This design was run with modified .lib files in place of the original ASAP7 PDK's. Gate delays, capacitances and power were changed (see the excerpt below), so these are not the results of the original ASAP7. The PDK's .lef, .gds and wire RC files are unchanged.

## config.mk

```make
export PLATFORM = asap7
export DESIGN_NAME = exp_lut_arbiter
export DESIGN_NICKNAME = d
export VERILOG_FILES = /design/src/rtl/exp_lut_arbiter.sv
export SDC_FILE = /design/constraint.sdc
export NUM_CORES = 1
export LEC_CHECK = 0
export ABC_AREA = 1
export BUFFER_PORTS_ARGS = -buffer_cell BUFx2_ASAP7_75t_R
export CAP_MARGIN = 20
export CORE_MARGIN = 1.5
export CORE_UTILIZATION = 40
export CORNER = WC
export DETAILED_ROUTE_END_ITERATION = 10
export HOLD_SLACK_MARGIN = 15.0
export SKIP_CTS_REPAIR_TIMING = 1
export SKIP_LAST_GASP = 1
export SLEW_MARGIN = 20
export SYNTH_ARGS = -nofsm -noshare
export SYNTH_HDL_FRONTEND = slang
export SYNTH_SLANG_ARGS = --single-unit
export WC_NLDM_LIB_FILES = /design/modified/asap7sc7p5t_AO_RVT_SS_nldm_211120.lib /design/modified/asap7sc7p5t_INVBUF_RVT_SS_nldm_220122.lib /design/modified/asap7sc7p5t_OA_RVT_SS_nldm_211120.lib /design/modified/asap7sc7p5t_SIMPLE_RVT_SS_nldm_211120.lib /design/modified/asap7sc7p5t_SEQ_RVT_SS_nldm_220123.lib
```

## constraint.sdc

```tcl
# times in ps, capacitances in fF
create_clock -name clk_i -period 814 [get_ports clk_i]
set_input_delay 40.7 -clock clk_i [delete_from_list [all_inputs] [get_ports clk_i]]
set_output_delay 40.7 -clock clk_i [all_outputs]
set_load 1 [all_outputs]
```

## src/rtl/exp_lut_arbiter.sv

```systemverilog
// -----------------------------------------------------------------------------
// exp_lut_arbiter
//   Shares one dual-port exponent LUT (1-cycle read latency) among NUM_REQ SFU
//   lanes. Up to two requests are granted per cycle in round-robin order: the
//   first valid lane found from rr_ptr gets port A, the second gets port B.
//   The owning lane of each in-flight read is tagged through one register
//   stage, and the LUT result is registered into that lane's response slot.
//
// Ports
//   clk_i, rst_i         clock, synchronous active-high reset
//   req_valid_i/_addr_i  per-lane lookup request (lane i at [i*AW +: AW])
//   req_ready_o          per-lane grant, combinational
//   resp_valid_o/_data_o per-lane result strobe / held result
//   lut_en_o, lut_addr_a_o, lut_addr_b_o   LUT read drive
//   lut_q_a_i, lut_q_b_i                   LUT outputs, one cycle after lut_en
//   grant_cnt_o          saturating count of accepted requests
// -----------------------------------------------------------------------------

// Per-lane response register: loads from whichever port was tagged for this
// lane. The arbiter never tags both ports with the same lane.
module exp_lut_resp_lane #(
    parameter int DATA_WIDTH = 20
) (
    input  logic                  clk_i,
    input  logic                  rst_i,
    input  logic                  hit_a_i,
    input  logic                  hit_b_i,
    input  logic [DATA_WIDTH-1:0] q_a_i,
    input  logic [DATA_WIDTH-1:0] q_b_i,
    output logic                  valid_o,
    output logic [DATA_WIDTH-1:0] data_o
);
    always_ff @(posedge clk_i) begin
        if (rst_i) begin
            valid_o <= 1'b0;
            data_o  <= '0;
        end else begin
            valid_o <= hit_a_i | hit_b_i;
            if (hit_a_i)      data_o <= q_a_i;
            else if (hit_b_i) data_o <= q_b_i;
        end
    end
endmodule

module exp_lut_arbiter #(
    parameter int NUM_REQ    = 4,
    parameter int ADDR_WIDTH = 5,
    parameter int DATA_WIDTH = 20
) (
    input  logic                          clk_i,
    input  logic                          rst_i,
    input  logic [NUM_REQ-1:0]            req_valid_i,
    input  logic [NUM_REQ*ADDR_WIDTH-1:0] req_addr_i,
    output logic [NUM_REQ-1:0]            req_ready_o,
    output logic [NUM_REQ-1:0]            resp_valid_o,
    output logic [NUM_REQ*DATA_WIDTH-1:0] resp_data_o,
    output logic                          lut_en_o,
    output logic [ADDR_WIDTH-1:0]         lut_addr_a_o,
    output logic [ADDR_WIDTH-1:0]         lut_addr_b_o,
    input  logic [DATA_WIDTH-1:0]         lut_q_a_i,
    input  logic [DATA_WIDTH-1:0]         lut_q_b_i,
    output logic [15:0]                   grant_cnt_o
);
    localparam int IDW = $clog2(NUM_REQ);

    // (base + off) mod NUM_REQ, for base < NUM_REQ and off < NUM_REQ.
    function automatic logic [IDW-1:0] wrap_add(input logic [IDW-1:0] base, input int off);
        logic [IDW:0] s;
        s = {1'b0, base} + (IDW+1)'(off);
        if (s >= (IDW+1)'(NUM_REQ)) s = s - (IDW+1)'(NUM_REQ);
        return s[IDW-1:0];
    endfunction

    logic [NUM_REQ-1:0][ADDR_WIDTH-1:0] addr_v;
    assign addr_v = req_addr_i;

    logic [IDW-1:0] rr_ptr_q;
    logic           gnt_a, gnt_b;
    logic [IDW-1:0] id_a, id_b, idx;

    // Round-robin scan from rr_ptr; nothing is granted while in reset.
    always_comb begin
        gnt_a = 1'b0;
        gnt_b = 1'b0;
        id_a  = '0;
        id_b  = '0;
        idx   = '0;
        for (int k = 0; k < NUM_REQ; k++) begin
            idx = wrap_add(rr_ptr_q, k);
            if (req_valid_i[idx] && !rst_i) begin
                if (!gnt_a) begin
                    gnt_a = 1'b1;
                    id_a  = idx;
                end else if (!gnt_b) begin
                    gnt_b = 1'b1;
                    id_b  = idx;
                end
            end
        end
    end

    always_comb begin
        req_ready_o = '0;
        if (gnt_a) req_ready_o[id_a] = 1'b1;
        if (gnt_b) req_ready_o[id_b] = 1'b1;
    end

    assign lut_en_o     = gnt_a;   // port B is only used when A is
    assign lut_addr_a_o = gnt_a ? addr_v[id_a] : '0;
    assign lut_addr_b_o = gnt_b ? addr_v[id_b] : '0;

    // Pointer moves past the last lane granted this cycle.
    logic [IDW-1:0] last_id;
    assign last_id = gnt_b ? id_b : id_a;

    logic [1:0]  n_gnt;
    logic [16:0] cnt_sum;
    logic [15:0] grant_cnt_q;
    assign n_gnt   = {1'b0, gnt_a} + {1'b0, gnt_b};
    assign cnt_sum = {1'b0, grant_cnt_q} + 17'(n_gnt);

    // Tag stage: which lane owns the read currently inside the LUT.
    logic           va_q, vb_q;
    logic [IDW-1:0] ida_q, idb_q;

    always_ff @(posedge clk_i) begin
        if (rst_i) begin
            rr_ptr_q    <= '0;
            grant_cnt_q <= '0;
            va_q        <= 1'b0;
            vb_q        <= 1'b0;
            ida_q       <= '0;
            idb_q       <= '0;
        end else begin
            if (gnt_a) rr_ptr_q <= wrap_add(last_id, 1);
            grant_cnt_q <= cnt_sum[16] ? 16'hFFFF : cnt_sum[15:0];
            va_q        <= gnt_a;
            vb_q        <= gnt_b;
            ida_q       <= id_a;
            idb_q       <= id_b;
        end
    end

    assign grant_cnt_o = grant_cnt_q;

    // va/vb gate forwarding so a held (stale) LUT output is never returned.
    for (genvar g = 0; g < NUM_REQ; g++) begin : g_lane
        logic hit_a, hit_b;
        assign hit_a = va_q && (ida_q == IDW'(g));
        assign hit_b = vb_q && (idb_q == IDW'(g));
        exp_lut_resp_lane #(.DATA_WIDTH(DATA_WIDTH)) u_lane (
            .clk_i   (clk_i),
            .rst_i   (rst_i),
            .hit_a_i (hit_a),
            .hit_b_i (hit_b),
            .q_a_i   (lut_q_a_i),
            .q_b_i   (lut_q_b_i),
            .valid_o (resp_valid_o[g]),
            .data_o  (resp_data_o[g*DATA_WIDTH +: DATA_WIDTH])
        );
    end
endmodule

```

## asap7_excerpts/config.mk

```make
# From asap7/config.mk (excerpt)
# The design's config.mk overrides what is set with ?=.
export DONT_USE_CELLS          = *x1p*_ASAP7* *xp*_ASAP7*
export DONT_USE_CELLS          += SDF* ICG*
export IO_PLACER_H             ?= M4
export IO_PLACER_V             ?= M5
export PLACE_DENSITY ?= 0.60
export MIN_ROUTING_LAYER       ?= M2
export MIN_CLK_ROUTING_LAYER   ?= M4
export MAX_ROUTING_LAYER       ?= M7
```

## asap7_excerpts/tech.lef

```lef
# From asap7/lef/asap7_tech_1x_201209.lef (excerpt)
LAYER M2
  TYPE ROUTING ;
  DIRECTION HORIZONTAL ;
  WIDTH 0.018 ;
  PITCH 0.045 0.036 ;
END M2
LAYER M3
  TYPE ROUTING ;
  DIRECTION VERTICAL ;
  PITCH 0.036 ;
  WIDTH 0.018 ;
END M3
LAYER M4
  TYPE ROUTING ;
  DIRECTION HORIZONTAL ;
  PITCH 0.048 ;
  WIDTH 0.024 ;
END M4
LAYER M5
  TYPE ROUTING ;
  DIRECTION VERTICAL ;
  PITCH 0.048 ;
  WIDTH 0.024 ;
END M5
LAYER M6
  TYPE ROUTING ;
  DIRECTION HORIZONTAL ;
  PITCH 0.064 ;
  WIDTH 0.032 ;
END M6
LAYER M7
  TYPE ROUTING ;
  DIRECTION VERTICAL ;
  PITCH 0.064 ;
  WIDTH 0.032 ;
  TYPE ROUTING ;
  DIRECTION VERTICAL ;
END M7
# From asap7/lef/asap7sc7p5t_28_R_1x_220121a.lef (excerpt)
SITE asap7sc7p5t
  CLASS CORE ;
  SIZE 0.054 BY 0.270 ;
END asap7sc7p5t
```

## asap7_excerpts/setRC.tcl

```tcl
# From asap7/setRC.tcl (excerpt)
# kohm/um and fF/um, for estimates until the routed wires are extracted.
set_layer_rc -layer M2 -resistance 4.62311E-02 -capacitance 1.84542E-01
set_layer_rc -layer M3 -resistance 3.63251E-02 -capacitance 1.53955E-01
set_layer_rc -layer M4 -resistance 2.03083E-02 -capacitance 1.89434E-01
set_layer_rc -layer M5 -resistance 1.93005E-02 -capacitance 1.71593E-01
set_layer_rc -layer M6 -resistance 1.18619E-02 -capacitance 1.76146E-01
set_layer_rc -layer M7 -resistance 1.25311E-02 -capacitance 1.47030E-01
set_wire_rc -signal -resistance 3.23151E-02 -capacitance 1.73323E-01
set_wire_rc -clock -resistance 5.13971E-02 -capacitance 1.44549E-01
```

## asap7_excerpts/modified/cells.lib

```liberty
/* modified .lib: these are not the original PDK's values */
/* Excerpt of the modified library that the flow read. It holds, for a selection of cell families,
   the type with the most instances after synthesis. Some cells of the worst setup path after
   synthesis are included. Some of that path's arcs have their delay table, with only the index
   points near the path's slews and loads. Of an arc's conditions, only those that set its delay on
   the path are kept. The other tables are samples, cut to their first index points. Units and
   nominal conditions, the same in each file, are given once. Other cells, attributes and tables are
   omitted. */
/* /design/modified/asap7sc7p5t_AO_RVT_SS_nldm_211120.lib (modified) */
library (asap7sc7p5t_AO_RVT_SS_nldm_211120) {
  delay_model : table_lookup;
  capacitive_load_unit (1,ff);
  leakage_power_unit : "1pW";
  time_unit : "1ps";
  voltage_unit : "1V";
  nom_voltage : 0.63;
  lu_table_template (delay_template_7x7_x1) {
    variable_1 : input_net_transition;
    variable_2 : total_output_net_capacitance;
  }
  cell (AOI21x1_ASAP7_75t_R) {
    area : 0.11664;
    leakage_power () {
      value : 1266.14;
    }
    pin (Y) {
      direction : output;
      function : "(!A1 * !B) + (!A2 * !B)";
      timing () {
        related_pin : "A2";
        timing_sense : negative_unate;
        timing_type : combinational;
        cell_fall (delay_template_7x7_x1) {
          index_1 ("5, 10, 20");
          index_2 ("0.72, 1.44");
          values ( \
            "7.55923, 9.8042", \
            "8.50731, 10.7584", \
            "10.295, 12.6229" \
          );
        }
      }
    }
    pin (A1) {
      direction : input;
      capacitance : 0.844149;
    }
    pin (A2) {
      direction : input;
      capacitance : 0.725989;
    }
    pin (B) {
      direction : input;
      capacitance : 0.874407;
    }
  }
}
/* /design/modified/asap7sc7p5t_INVBUF_RVT_SS_nldm_220122.lib (modified) */
library (asap7sc7p5t_INVBUF_RVT_SS_nldm_211120) {
  lu_table_template (delay_template_7x7_x1) {
    variable_1 : input_net_transition;
    variable_2 : total_output_net_capacitance;
  }
  cell (BUFx12f_ASAP7_75t_R) {
    area : 0.26244;
    pin (Y) {
      direction : output;
      function : "A";
      timing () {
        related_pin : "A";
        timing_sense : positive_unate;
        timing_type : combinational;
        cell_fall (delay_template_7x7_x1) {
          index_1 ("5, 10, 20, 40, 80, 160");
          index_2 ("5.76, 11.52");
          values ( \
            "15.6366, 17.9408", \
            "16.8291, 19.1195", \
            "19.1791, 21.4765", \
            "23.6974, 26.0475", \
            "30.2725, 32.7487", \
            "38.9959, 41.7286" \
          );
        }
      }
    }
    pin (A) {
      direction : input;
      capacitance : 1.47954;
    }
  }
  cell (BUFx2_ASAP7_75t_R) {
    area : 0.0729;
    leakage_power () {
      value : 1810.46;
    }
    pin (Y) {
      direction : output;
      function : "A";
    }
    pin (A) {
      direction : input;
      capacitance : 0.34442;
    }
  }
  cell (INVx1_ASAP7_75t_R) {
    area : 0.04374;
    leakage_power () {
      value : 636.442;
    }
    pin (Y) {
      direction : output;
      function : "!A";
    }
    pin (A) {
      direction : input;
      capacitance : 0.405136;
    }
  }
  cell (INVx2_ASAP7_75t_R) {
    area : 0.05832;
    pin (Y) {
      direction : output;
      function : "!A";
      timing () {
        related_pin : "A";
        timing_sense : negative_unate;
        timing_type : combinational;
        cell_fall (delay_template_7x7_x1) {
          index_1 ("40, 80");
          index_2 ("5.76, 11.52");
          values ( \
            "25.8383, 37.3339", \
            "35.5113, 49.8904" \
          );
        }
      }
    }
    pin (A) {
      direction : input;
      capacitance : 0.776552;
    }
  }
}
/* /design/modified/asap7sc7p5t_OA_RVT_SS_nldm_211120.lib (modified) */
library (asap7sc7p5t_OA_RVT_SS_nldm_211120) {
  lu_table_template (delay_template_7x7_x1) {
    variable_1 : input_net_transition;
    variable_2 : total_output_net_capacitance;
  }
  power_lut_template (power_template_7x7_x1) {
    variable_1 : input_transition_time;
    variable_2 : total_output_net_capacitance;
  }
  cell (OA21x2_ASAP7_75t_R) {
    area : 0.10206;
    leakage_power () {
      value : 1871.76;
    }
    pin (Y) {
      direction : output;
      function : "(A1 * B) + (A2 * B)";
      timing () {
        related_pin : "A1";
        timing_sense : positive_unate;
        timing_type : combinational;
        cell_rise (delay_template_7x7_x1) {
          index_1 ("5, 10, 20");
          index_2 ("1.44, 2.88");
          values ( \
            "28.3855, 33.8395", \
            "29.8247, 35.2863", \
            "33.0699, 38.5054" \
          );
        }
      }
      internal_power () {
        related_pin : "B";
        when : "(!A1 * A2)";
        rise_power (power_template_7x7_x1) {
          index_1 ("5, 10, 20");
          index_2 ("1.44, 2.88, 5.76");
          values ( \
            "0.104617, 0.109213, 0.113495", \
            "0.103153, 0.107587, 0.111943", \
            "0.100681, 0.104696, 0.109046" \
          );
        }
      }
    }
    pin (A1) {
      direction : input;
      capacitance : 0.513005;
    }
    pin (A2) {
      direction : input;
      capacitance : 0.542924;
    }
    pin (B) {
      direction : input;
      capacitance : 0.531608;
    }
  }
}
/* /design/modified/asap7sc7p5t_SIMPLE_RVT_SS_nldm_211120.lib (modified) */
library (asap7sc7p5t_SIMPLE_RVT_SS_nldm_211120) {
  lu_table_template (delay_template_7x7_x1) {
    variable_1 : input_net_transition;
    variable_2 : total_output_net_capacitance;
  }
  power_lut_template (power_template_7x7_x1) {
    variable_1 : input_transition_time;
    variable_2 : total_output_net_capacitance;
  }
  cell (AND3x1_ASAP7_75t_R) {
    area : 0.08748;
    leakage_power () {
      value : 1884.75;
    }
    pin (Y) {
      direction : output;
      function : "(A * B * C)";
      timing () {
        related_pin : "A";
        timing_sense : positive_unate;
        timing_type : combinational;
        cell_rise (delay_template_7x7_x1) {
          index_1 ("20, 40");
          index_2 ("1.44, 2.88");
          values ( \
            "34.2262, 42.5171", \
            "38.9581, 47.2424" \
          );
        }
      }
    }
    pin (A) {
      direction : input;
      capacitance : 0.526721;
    }
    pin (B) {
      direction : input;
      capacitance : 0.490688;
    }
    pin (C) {
      direction : input;
      capacitance : 0.489929;
    }
  }
  cell (FAx1_ASAP7_75t_R) {
    area : 0.20412;
    leakage_power () {
      value : 1954.37;
    }
    pin (CON) {
      direction : output;
      function : "(!A * !B) + (!A * !CI) + (!B * !CI)";
      timing () {
        related_pin : "A";
        timing_sense : negative_unate;
        timing_type : combinational;
        when : "(B * !CI)";
        cell_rise (delay_template_7x7_x1) {
          index_1 ("20, 40");
          index_2 ("0.72, 1.44");
          values ( \
            "21.9142, 27.9895", \
            "25.4014, 31.4815" \
          );
        }
      }
    }
    pin (SN) {
      direction : output;
      function : "(A * B * !CI) + (A * !B * CI) + (!A * B * CI) + (!A * !B * !CI)";
    }
    pin (A) {
      direction : input;
      capacitance : 1.66461;
    }
    pin (B) {
      direction : input;
      capacitance : 1.82137;
    }
    pin (CI) {
      direction : input;
      capacitance : 1.38214;
    }
  }
  cell (NAND2x1_ASAP7_75t_R) {
    area : 0.08748;
    leakage_power () {
      value : 1193.28;
    }
    pin (Y) {
      direction : output;
      function : "(!A) + (!B)";
      timing () {
        related_pin : "B";
        timing_sense : negative_unate;
        timing_type : combinational;
        cell_fall (delay_template_7x7_x1) {
          index_1 ("20, 40");
          index_2 ("0.72, 1.44, 2.88, 5.76, 11.52");
          values ( \
            "11.741, 14.8962, 20.3585, 31.241, 52.9129", \
            "15.1551, 19.4879, 26.3089, 37.4373, 58.9001" \
          );
        }
      }
    }
    pin (A) {
      direction : input;
      capacitance : 0.675176;
    }
    pin (B) {
      direction : input;
      capacitance : 0.674844;
    }
  }
  cell (NOR2x1_ASAP7_75t_R) {
    area : 0.08748;
    leakage_power () {
      value : 1230.8;
    }
    pin (Y) {
      direction : output;
      function : "(!A * !B)";
      internal_power () {
        related_pin : "B";
        rise_power (power_template_7x7_x1) {
          index_1 ("5, 10");
          index_2 ("0.72, 1.44");
          values ( \
            "0.123553, 0.125352", \
            "0.120241, 0.122398" \
          );
        }
      }
    }
    pin (A) {
      direction : input;
      capacitance : 0.723958;
    }
    pin (B) {
      direction : input;
      capacitance : 0.735854;
    }
  }
  cell (NOR3x1_ASAP7_75t_R) {
    area : 0.16038;
    pin (Y) {
      direction : output;
      function : "(!A * !B * !C)";
      timing () {
        related_pin : "B";
        timing_sense : negative_unate;
        timing_type : combinational;
        cell_fall (delay_template_7x7_x1) {
          index_1 ("40, 80");
          index_2 ("2.88, 5.76");
          values ( \
            "27.5147, 37.7265", \
            "37.4277, 48.7263" \
          );
        }
      }
    }
    pin (A) {
      direction : input;
      capacitance : 0.952221;
    }
    pin (B) {
      direction : input;
      capacitance : 0.923037;
    }
    pin (C) {
      direction : input;
      capacitance : 0.888295;
    }
  }
  cell (OR3x1_ASAP7_75t_R) {
    area : 0.08748;
    leakage_power () {
      value : 1069.55;
    }
    pin (Y) {
      direction : output;
      function : "(A) + (B) + (C)";
      timing () {
        related_pin : "A";
        timing_sense : positive_unate;
        timing_type : combinational;
        cell_rise (delay_template_7x7_x1) {
          index_1 ("5, 10");
          index_2 ("0.72, 1.44, 2.88");
          values ( \
            "20.9834, 26.2992, 36.4855", \
            "22.8856, 28.2276, 38.4618" \
          );
        }
      }
    }
    pin (A) {
      direction : input;
      capacitance : 0.439343;
    }
    pin (B) {
      direction : input;
      capacitance : 0.408722;
    }
    pin (C) {
      direction : input;
      capacitance : 0.409139;
    }
  }
  cell (XOR2x2_ASAP7_75t_R) {
    area : 0.16038;
    leakage_power () {
      value : 3423.19;
    }
    pin (Y) {
      direction : output;
      function : "(A * !B) + (!A * B)";
      timing () {
        related_pin : "A";
        timing_sense : negative_unate;
        timing_type : combinational;
        when : "B";
        cell_rise (delay_template_7x7_x1) {
          index_1 ("20, 40, 80");
          index_2 ("1.44, 2.88");
          values ( \
            "53.0373, 59.0915", \
            "59.2359, 65.2825", \
            "68.2669, 74.309" \
          );
        }
      }
    }
    pin (A) {
      direction : input;
      capacitance : 0.703222;
    }
    pin (B) {
      direction : input;
      capacitance : 0.747959;
    }
  }
}
/* /design/modified/asap7sc7p5t_SEQ_RVT_SS_nldm_220123.lib (modified) */
library (asap7sc7p5t_SEQ_RVT_SS_nldm_220123) {
  lu_table_template (delay_template_7x7) {
    variable_1 : input_net_transition;
    variable_2 : total_output_net_capacitance;
  }
  power_lut_template (passive_power_template_7x1) {
    variable_1 : input_transition_time;
  }
  cell (DFFHQNx1_ASAP7_75t_R) {
    area : 0.2916;
    leakage_power () {
      value : 2487.11;
    }
    pin (QN) {
      direction : output;
      function : "IQN";
      timing () {
        related_pin : "CLK";
        timing_sense : non_unate;
        timing_type : rising_edge;
        cell_fall (delay_template_7x7) {
          index_1 ("5, 10");
          index_2 ("0.72, 1.44, 2.88");
          values ( \
            "84.8003, 95.0193, 111.105", \
            "87.0301, 97.2439, 113.346" \
          );
        }
      }
    }
    pin (CLK) {
      direction : input;
      capacitance : 0.388575;
      internal_power () {
        when : "(!D * !QN)";
        fall_power (passive_power_template_7x1) {
          index_1 ("5, 10, 20");
          values ( \
            "0.460328, 0.458183, 0.454004" \
          );
        }
      }
    }
    pin (D) {
      direction : input;
      capacitance : 0.456512;
    }
    ff (IQN,IQNN) {
      clocked_on : "CLK";
      next_state : "!D";
    }
  }
}
```

The following results are with the modified .lib, not the original.
* After elaboration in Yosys (flattened, before gate mapping) *
Index checks and enable logic that the tools add are counted.

operators by class
  divide/modulo/power cells = 0
  shifts and indexed selects = 0
  bitwise logic cells = 5
  add/subtract/negate cells = 11
  muxes and demuxes = 60
  equality and inequality tests = 6
  multiply operators = 0
  $lt $le $gt $ge = 13
  reduce and logical (&&, ||, !) cells = 21

operators with widths
  operator                                                    count
  two-way mux 20 bit                                          8
  two-way mux 2 bit                                           21
  binary-select mux 5 bit (select 2 bit)                      2
  two-way mux 5 bit                                           4
  less-than comparator 2 x 3 -> 1 bit, second input constant  6
  adder 16 x 2 -> 17 bit                                      1
  two-way mux 1 bit                                           16
  two-way mux 16 bit                                          1
  logical AND 1 bit                                           14
  >= comparator 3 bit, second input constant                  4
  subtractor 2 x 1 -> 2 bit, second input constant            5
  binary-select mux 1 bit (select 2 bit)                      4
  == test 2 bit, second input constant                        4
  two-way mux 4 bit                                           2
  nonzero test 2 bit                                          4
  adder 2 x 1 -> 3 bit, second input constant                 2
  adder 2 x 2 -> 3 bit, second input constant                 2
  demux 1 bit (select 2 bit)                                  2
  == test 2 x 1 -> 1 bit, second input constant               2
  >= comparator 2 x 1 -> 1 bit, second input constant         2
  zero test 2 bit                                             2
  bitwise OR 1 bit                                            4
  bitwise OR 4 bit                                            1
  >= comparator 2 x 3 -> 1 bit, second input constant         1
  other kinds (2)                                             2

storage, ports and cells
  memories kept = 0
  input bits = 66
  output and inout port bits = 115
  logic and storage cells = 130
  memory bits (read-only) = 0
  bits in latches = 0
  memory bits (writable) = 0
  bits in registers = 108

* Depth between registers and ports, before layout *
  depth after elaboration = 20
  depth in mapped cells = 21
  mapped depth without buffers = 20

* Hierarchy *
From an unflattened synthesis, not the netlist that was laid out.

second synthesis, totals
  cells, all modules = 958
  area total of the unflattened synthesis = 117.179 um^2

by module, submodules not included
  module             area an instance (um^2)  times used  seq. area each (um^2)  cells each
  exp_lut_resp_lane  20.077                   4           6.124                  156
  exp_lut_arbiter    36.873                   1           6.998                  334

* Worst setup path before layout *
No wires, ideal clock.

  path type = reg2reg
  start = reg rr_ptr_q[0]
  end = reg grant_cnt_q[10], in the netlist grant_cnt_o[10]
  library setup time = 36.4 ps
  stages on the path, launching flop included = 20
  clock period less this slack = 595.4 ps
  data required time = 777.6 ps
  data arrival time = 559.0 ps
  path slack = 218.6 ps
  path buffers = 2
  cells stage by stage = DFFHQNx1 BUFx12f BUFx12f NAND2x2 AOI21x1 AOI211x1 NOR3x1 NAND2x1 INVx2 FAx1 INVx1 NOR2x1 NAND2x1 NOR2x1 AND3x1 AND3x1 NAND2x1 XOR2x2 INVx1 AOI21x1

between the ends
  elaborated cells on any way between the ends = 40
  classes of those cells = add/sub (9); order compare (4); mux (23); reduce/logical (4)

RTL lines
  what                                                                                 line    text
  start: declaration                                                                   77      logic [IDW-1:0] rr_ptr_q;
  start signal: assignment                                                             135     if (gnt_a) rr_ptr_q <= wrap_add(last_id, 1);
  adder 2 x 1 -> 3 bit, or another cell as far along                                   69      s = {1'b0, base} + (IDW+1)'(off);
  >= comparator 3 bit, or another cell as far along                                    70      if (s >= (IDW+1)'(NUM_REQ)) s = s - (IDW+1)'(NUM_REQ);
  two-way mux 2 bit / binary-select mux 1 bit (select 2 bit) (equally long branches)   70, 90
  binary-select mux 1 bit (select 2 bit) / two-way mux 1 bit (equally long branches)   90      if (req_valid_i[idx] && !rst_i) begin
  two-way mux 1 bit (not written as such) / logical AND 1 bit (equally long branches)  90
  logical AND 1 bit / two-way mux 1 bit (equally long branches)                        90
  two-way mux 1 bit (2 in a row)                                                       90
  two-way mux 1 bit *                                                                  90
  named net lut_en_o                                                                   57      output logic lut_en_o,
  adder 1 x 1 -> 2 bit *                                                               119     assign n_gnt = {1'b0, gnt_a} + {1'b0, gnt_b};
  adder 16 x 2 -> 17 bit *                                                             120     assign cnt_sum = {1'b0, grant_cnt_q} + 17'(n_gnt);
  two-way mux 16 bit *                                                                 136     grant_cnt_q <= cnt_sum[16] ? 16'hFFFF : cnt_sum[15:0];
  end signal: assignment                                                               136
  end: declaration                                                                     118     logic [15:0] grant_cnt_q;

The timed path passes the listed nets; every way through them passes the cells marked *. The select of a mux whose other input is x is not followed.
A chain may end at the register's enable or synchronous reset.

* Worst setup path after layout *
  start = reg rr_ptr_q[1]
  end = reg grant_cnt_q[10], in the netlist grant_cnt_o[10]

between the ends
  cells in the longest elaborated chain, start to end = 15
  elaborated cells on any way between the ends = 40
  classes of those cells = add/sub (9); order compare (4); mux (23); reduce/logical (4)

ends and longest elaborated chain
  what                                                           line
  branches (longest 12 deep; another with adder 2 x 1 -> 3 bit)  --
  adder 1 x 1 -> 2 bit *                                         119
  adder 16 x 2 -> 17 bit *                                       120
  two-way mux 16 bit *                                           136

Mark *: on every way between the ends. The select of a mux whose other input is x is not followed.

* Cells and area after synthesis, for the excerpt's cell types *
cells by type
  cell              count  area (um^2)
  INVx1             180    7.873
  NOR2x1            124    10.848
  OA21x2            118    12.043
  DFFHQNx1          108    31.493
  NAND2x1           62     5.424
  AOI21x1           61     7.115
  BUFx2             43     3.135
  NOR3x1            22     3.528
  OR3x1             14     1.225
  AND3x1            11     0.962
  XOR2x2            8      1.283
  INVx2             6      0.350
  BUFx12f           4      1.050
  FAx1              1      0.204
  other types (19)  132    16.111
  all cells         894    102.643

* Cell delays on the worst setup path before layout *
No wires, ideal clock.

start of the path
  path type = reg2reg
  clock arrival at the launching flip-flop = 0.0 ps

arc by arc
  cell      timing arc  edges       input transition (ps)  load (fF)  cell delay (ps)  output arrival (ps)
  DFFHQNx1  CLK->QN     rise->fall  0.0                    1.48       93.2             93.2
  BUFx12f   A->Y        fall->fall  49.8                   6.73       25.7             118.9
  BUFx12f   A->Y        fall->fall  9.9                    9.95       18.5             137.4
  NAND2x2   A->Y        fall->rise  10.9                   1.45       14.6             152.0
  AOI21x1   A2->Y       rise->fall  17.8                   1.08       11.1             163.0
  AOI211x1  B->Y        fall->rise  14.4                   2.72       28.5             191.5
  NOR3x1    B->Y        rise->fall  50.1                   3.63       32.8             224.3
  NAND2x1   B->Y        fall->rise  38.1                   2.71       32.1             256.4
  INVx2     A->Y        rise->fall  43.0                   7.59       30.3             286.7
  FAx1      A->CON      fall->rise  36.5                   1.15       28.4             315.1
  INVx1     A->Y        rise->fall  47.0                   0.73       15.7             330.8
  NOR2x1    B->Y        fall->rise  16.0                   1.33       13.9             344.7
  NAND2x1   B->Y        rise->fall  23.2                   1.44       15.6             360.3
  NOR2x1    B->Y        fall->rise  17.8                   2.17       18.3             378.6
  AND3x1    A->Y        rise->rise  29.7                   1.48       36.7             415.3
  AND3x1    A->Y        rise->rise  24.8                   2.54       41.7             457.0
  NAND2x1   B->Y        rise->fall  36.4                   3.78       28.7             485.8
  XOR2x2    A->Y        fall->rise  37.1                   0.41       54.0             539.8
  INVx1     A->Y        rise->fall  13.6                   0.72       9.2              549.0
  AOI21x1   A2->Y       fall->rise  9.3                    0.46       10.0             559.0

end of the path
  data arrival time = 559.0 ps
  data required time = 777.6 ps
  path slack = 218.6 ps

The following results are with the modified .lib, not the original.
==> impl_metrics.toml <==
[die]
start_util_pct = 41.01
die_w_um = 19.02
die_area_um2 = 361.7
num_io_pins = 181
core_area_um2 = 250.3
die_h_um = 19.02
row_count = 58

[global_routing]
grt_overflow_total = 0
grt_pass1_wl_mm = 3.719
grt_max_degree = 69
grt_pass1_vias = 6969
grt_usage_pct = 7.908

[synthesis]
netlist_area_um2 = 102.6
synth_compound_area_share_pct = 28.76
syn_inst = 894
syn_nets = 961
ys_seq_area_share_pct = 30.68
synth_simple_gate_area_share_pct = 25.51
synth_comb_area_leader = "compound AO/OA/AOI/OAI gates"
yosys.area_share.xor_xnor_pct = 1.250
synth-seq-cells = 108
avgSynthCellArea_um2 = 0.1148
synth-adder-area-share_pct = 0.1989
yosysWarnings = 1
ys_types = 33

[timing]
worst_slew_pin_slew_ps = 232.8
finalSetupTns_ps = 0
period_share_pct = 84.77
finalSetupViolCount = 0
rsz0062_at_grt = "false"
fin_worst_skew_ps = 4.651
hold_violations = 0
period_needed_ps = 690.0
max-slew-margin-rel_pct = 27.26
fmax_mhz = 1449
finalMaxSlewViolations = 0

[finish]
antenna_cells = 0
layout_common_cells = "BUFx2, INVx1, NOR2x1, OA21x2, DFFHQNx1"
finalNetCount = 1118
syn_to_final_growth_pct = 14.97
layout_commonest_cell = "BUFx2"
layout-drive-gt1-share_pct = 39.39
fin_cells = 1172

[placement]
hpwl_mm = 1.793
dp.cells = 1142
io_buffers = 180
gp_congestion = 0.5295

[route]
via_per_inst = 6.389
drt_iter0_markers = 154
top_layer = "M5"
wirelength_mm = 2.407
wl_m2_mm = 1.040
drtPass1Iterations = 4
wl_m4_um = 215
routed-via-count = 7488
wl_m3_mm = 1.053
routedWlPerCell_um = 2.054
drc = 0
ant_nets = 0

[cts]
path_clk_slew_ps = 31
cts_tree = "done"
htree_levels = 3
cts_max_path_buffers = 2
cts-buffers-inserted = 9
root_buffer = "BUFx4"
clk_latency_ps = 60
clock-sinks = 108

[run_status]
outcome = "completed"

[critical_path]
crit_fanout = 8
worst_setup_path_end_kind = "flop"
required_ps = 849
startpoint_type = "flop"
cp.arrival_ps = 725
crit_type = "flop to flop"

[pwr]
power.leakage_nw = 1294
power_density_nw_per_um2 = 5626
ir_worst_vdd_uv = 1849

[hold_path]
hold_class = "input pin to flop"

[job]
drv_cap = 0
## cell type report
cell class                 count  area [um^2]
clock inverter                 6        1.006
multi-input combinational    539        57.20
fill                        1441        132.3
sequential                   108        31.49
timing repair buffer         201        15.16
clock buffer                  10        1.035
inverter                     192        8.733
tap                          116        3.383
## state kept, by name (all words and copies together), names as in the netlist
register               flops
grant_cnt_o               16
g_lane.u_lane.data_o      80
idb_q                      2
vb_q                       1
ida_q                      2
rr_ptr_q                   2
g_lane.u_lane.valid_o      4
va_q                       1
## routing by layer
layer,vias up,GRT usage (%)
M1,3128,-
M2,3899,18.81
M3,367,14.50
M4,94,3.256
M5,0,2.252
M6,0,0
M7,-,0
## kinds of logic (layout without fill, tap and decap cells)
kind of cell,Yosys count,in the layout
buffers and inverters,247,409
and+or+nand+nor,264,264
DFF,108,108
AOI/OAI and AO/OA,266,266
adders and majority gates,1,1
xor gates and xnor gates,8,8
## synthesized netlist by cell type
master	number	area share, %
AND4x1	3	0.30
NOR3x1	22	3.4
NAND3x2	1	0.28
OAI21x1	8	0.91
NOR2x2	10	1.4
OR3x1	14	1.2
INVx4	1	0.085
AO22x1	1	0.13
FAx1	1	0.20
BUFx4f	1	0.11
BUFx2	43	3.1
INVx3	4	0.28
BUFx6f	4	0.57
NAND3x1	1	0.16
OA21x2	118	12
NOR2x1	124	11
XOR2x2	8	1.3
NAND2x2	10	1.4
OA211x2	33	3.8
AOI21x1	61	6.9
INVx2	6	0.34
NAND2x1	62	5.3
AND2x2	6	0.51
BUFx3	2	0.17
INVx6	1	0.11
DFFHQNx1	108	31
BUFx8	1	0.17
AOI22x1	20	2.8
AOI211x1	4	0.68
AO21x1	21	1.8
BUFx12f	4	1.0
INVx1	180	7.7
AND3x1	11	0.94
## through the flow
| stage | power, mW | setup WS (ps) | hold slack [ps] | area (um^2) | utilization (%) |
|---|---|---|---|---|---|
| 6_report | 0.6639 | 124.0 | 19.21 | 118.0 | 47.15 |
| 5_1_grt | 0.7018 | 90.72 | 16.07 | 118.0 | 47.15 |
| 4_1_cts | 0.6727 | 121.8 | -11.85 | 117.0 | 46.74 |
| 3_5_place_dp | 0.6186 | 123.8 | 62.67 | 114.9 | 45.92 |
| 3_3_place_gp | 0.6189 | 134.4 | 63.00 | 114.9 | 45.92 |
| 2_1_floorplan | 0.5455 | 218.6 | 39.35 | 102.6 | - |
## worst max-delay path: stages (launching register included)
cell and delay, ps:
DFFHQNx1 167, INVx3 35, NOR2x1 16, NOR2x1 21, AOI21x1 23, NAND2x2 29, NOR2x2 23, NOR2x2 19
NAND2x2 26, INVx6 17, FAx1 26, INVx1 16, NOR2x1 15, NAND2x1 17, NOR2x1 20, AND3x1 39
AND3x1 45, NAND2x1 32, XOR2x2 56, INVx1 10, AOI21x1 10
## worst paths after layout
check                              start                     endpoint  slack, ps  cells after the start
max                          rr_ptr_q[1]              grant_cnt_o[10]        124                     20
min                        lut_q_b_i[16]  g_lane[2].u_lane.data_o[16]         19                      4
max reg2reg                  rr_ptr_q[1]              grant_cnt_o[10]        124                     20
min reg2reg  g_lane[0].u_lane.data_o[15]  g_lane[0].u_lane.data_o[15]         91                      3
## report_power, final
group,internal [mW],leakage (nW),switching (mW)
Clock,0.0170,26.8,0.0388
Combinational,0.155,1040,0.227
Sequential,0.204,228,0.0210
Total,0.376,1290,0.286
Power figures use the tool's default switching activity.
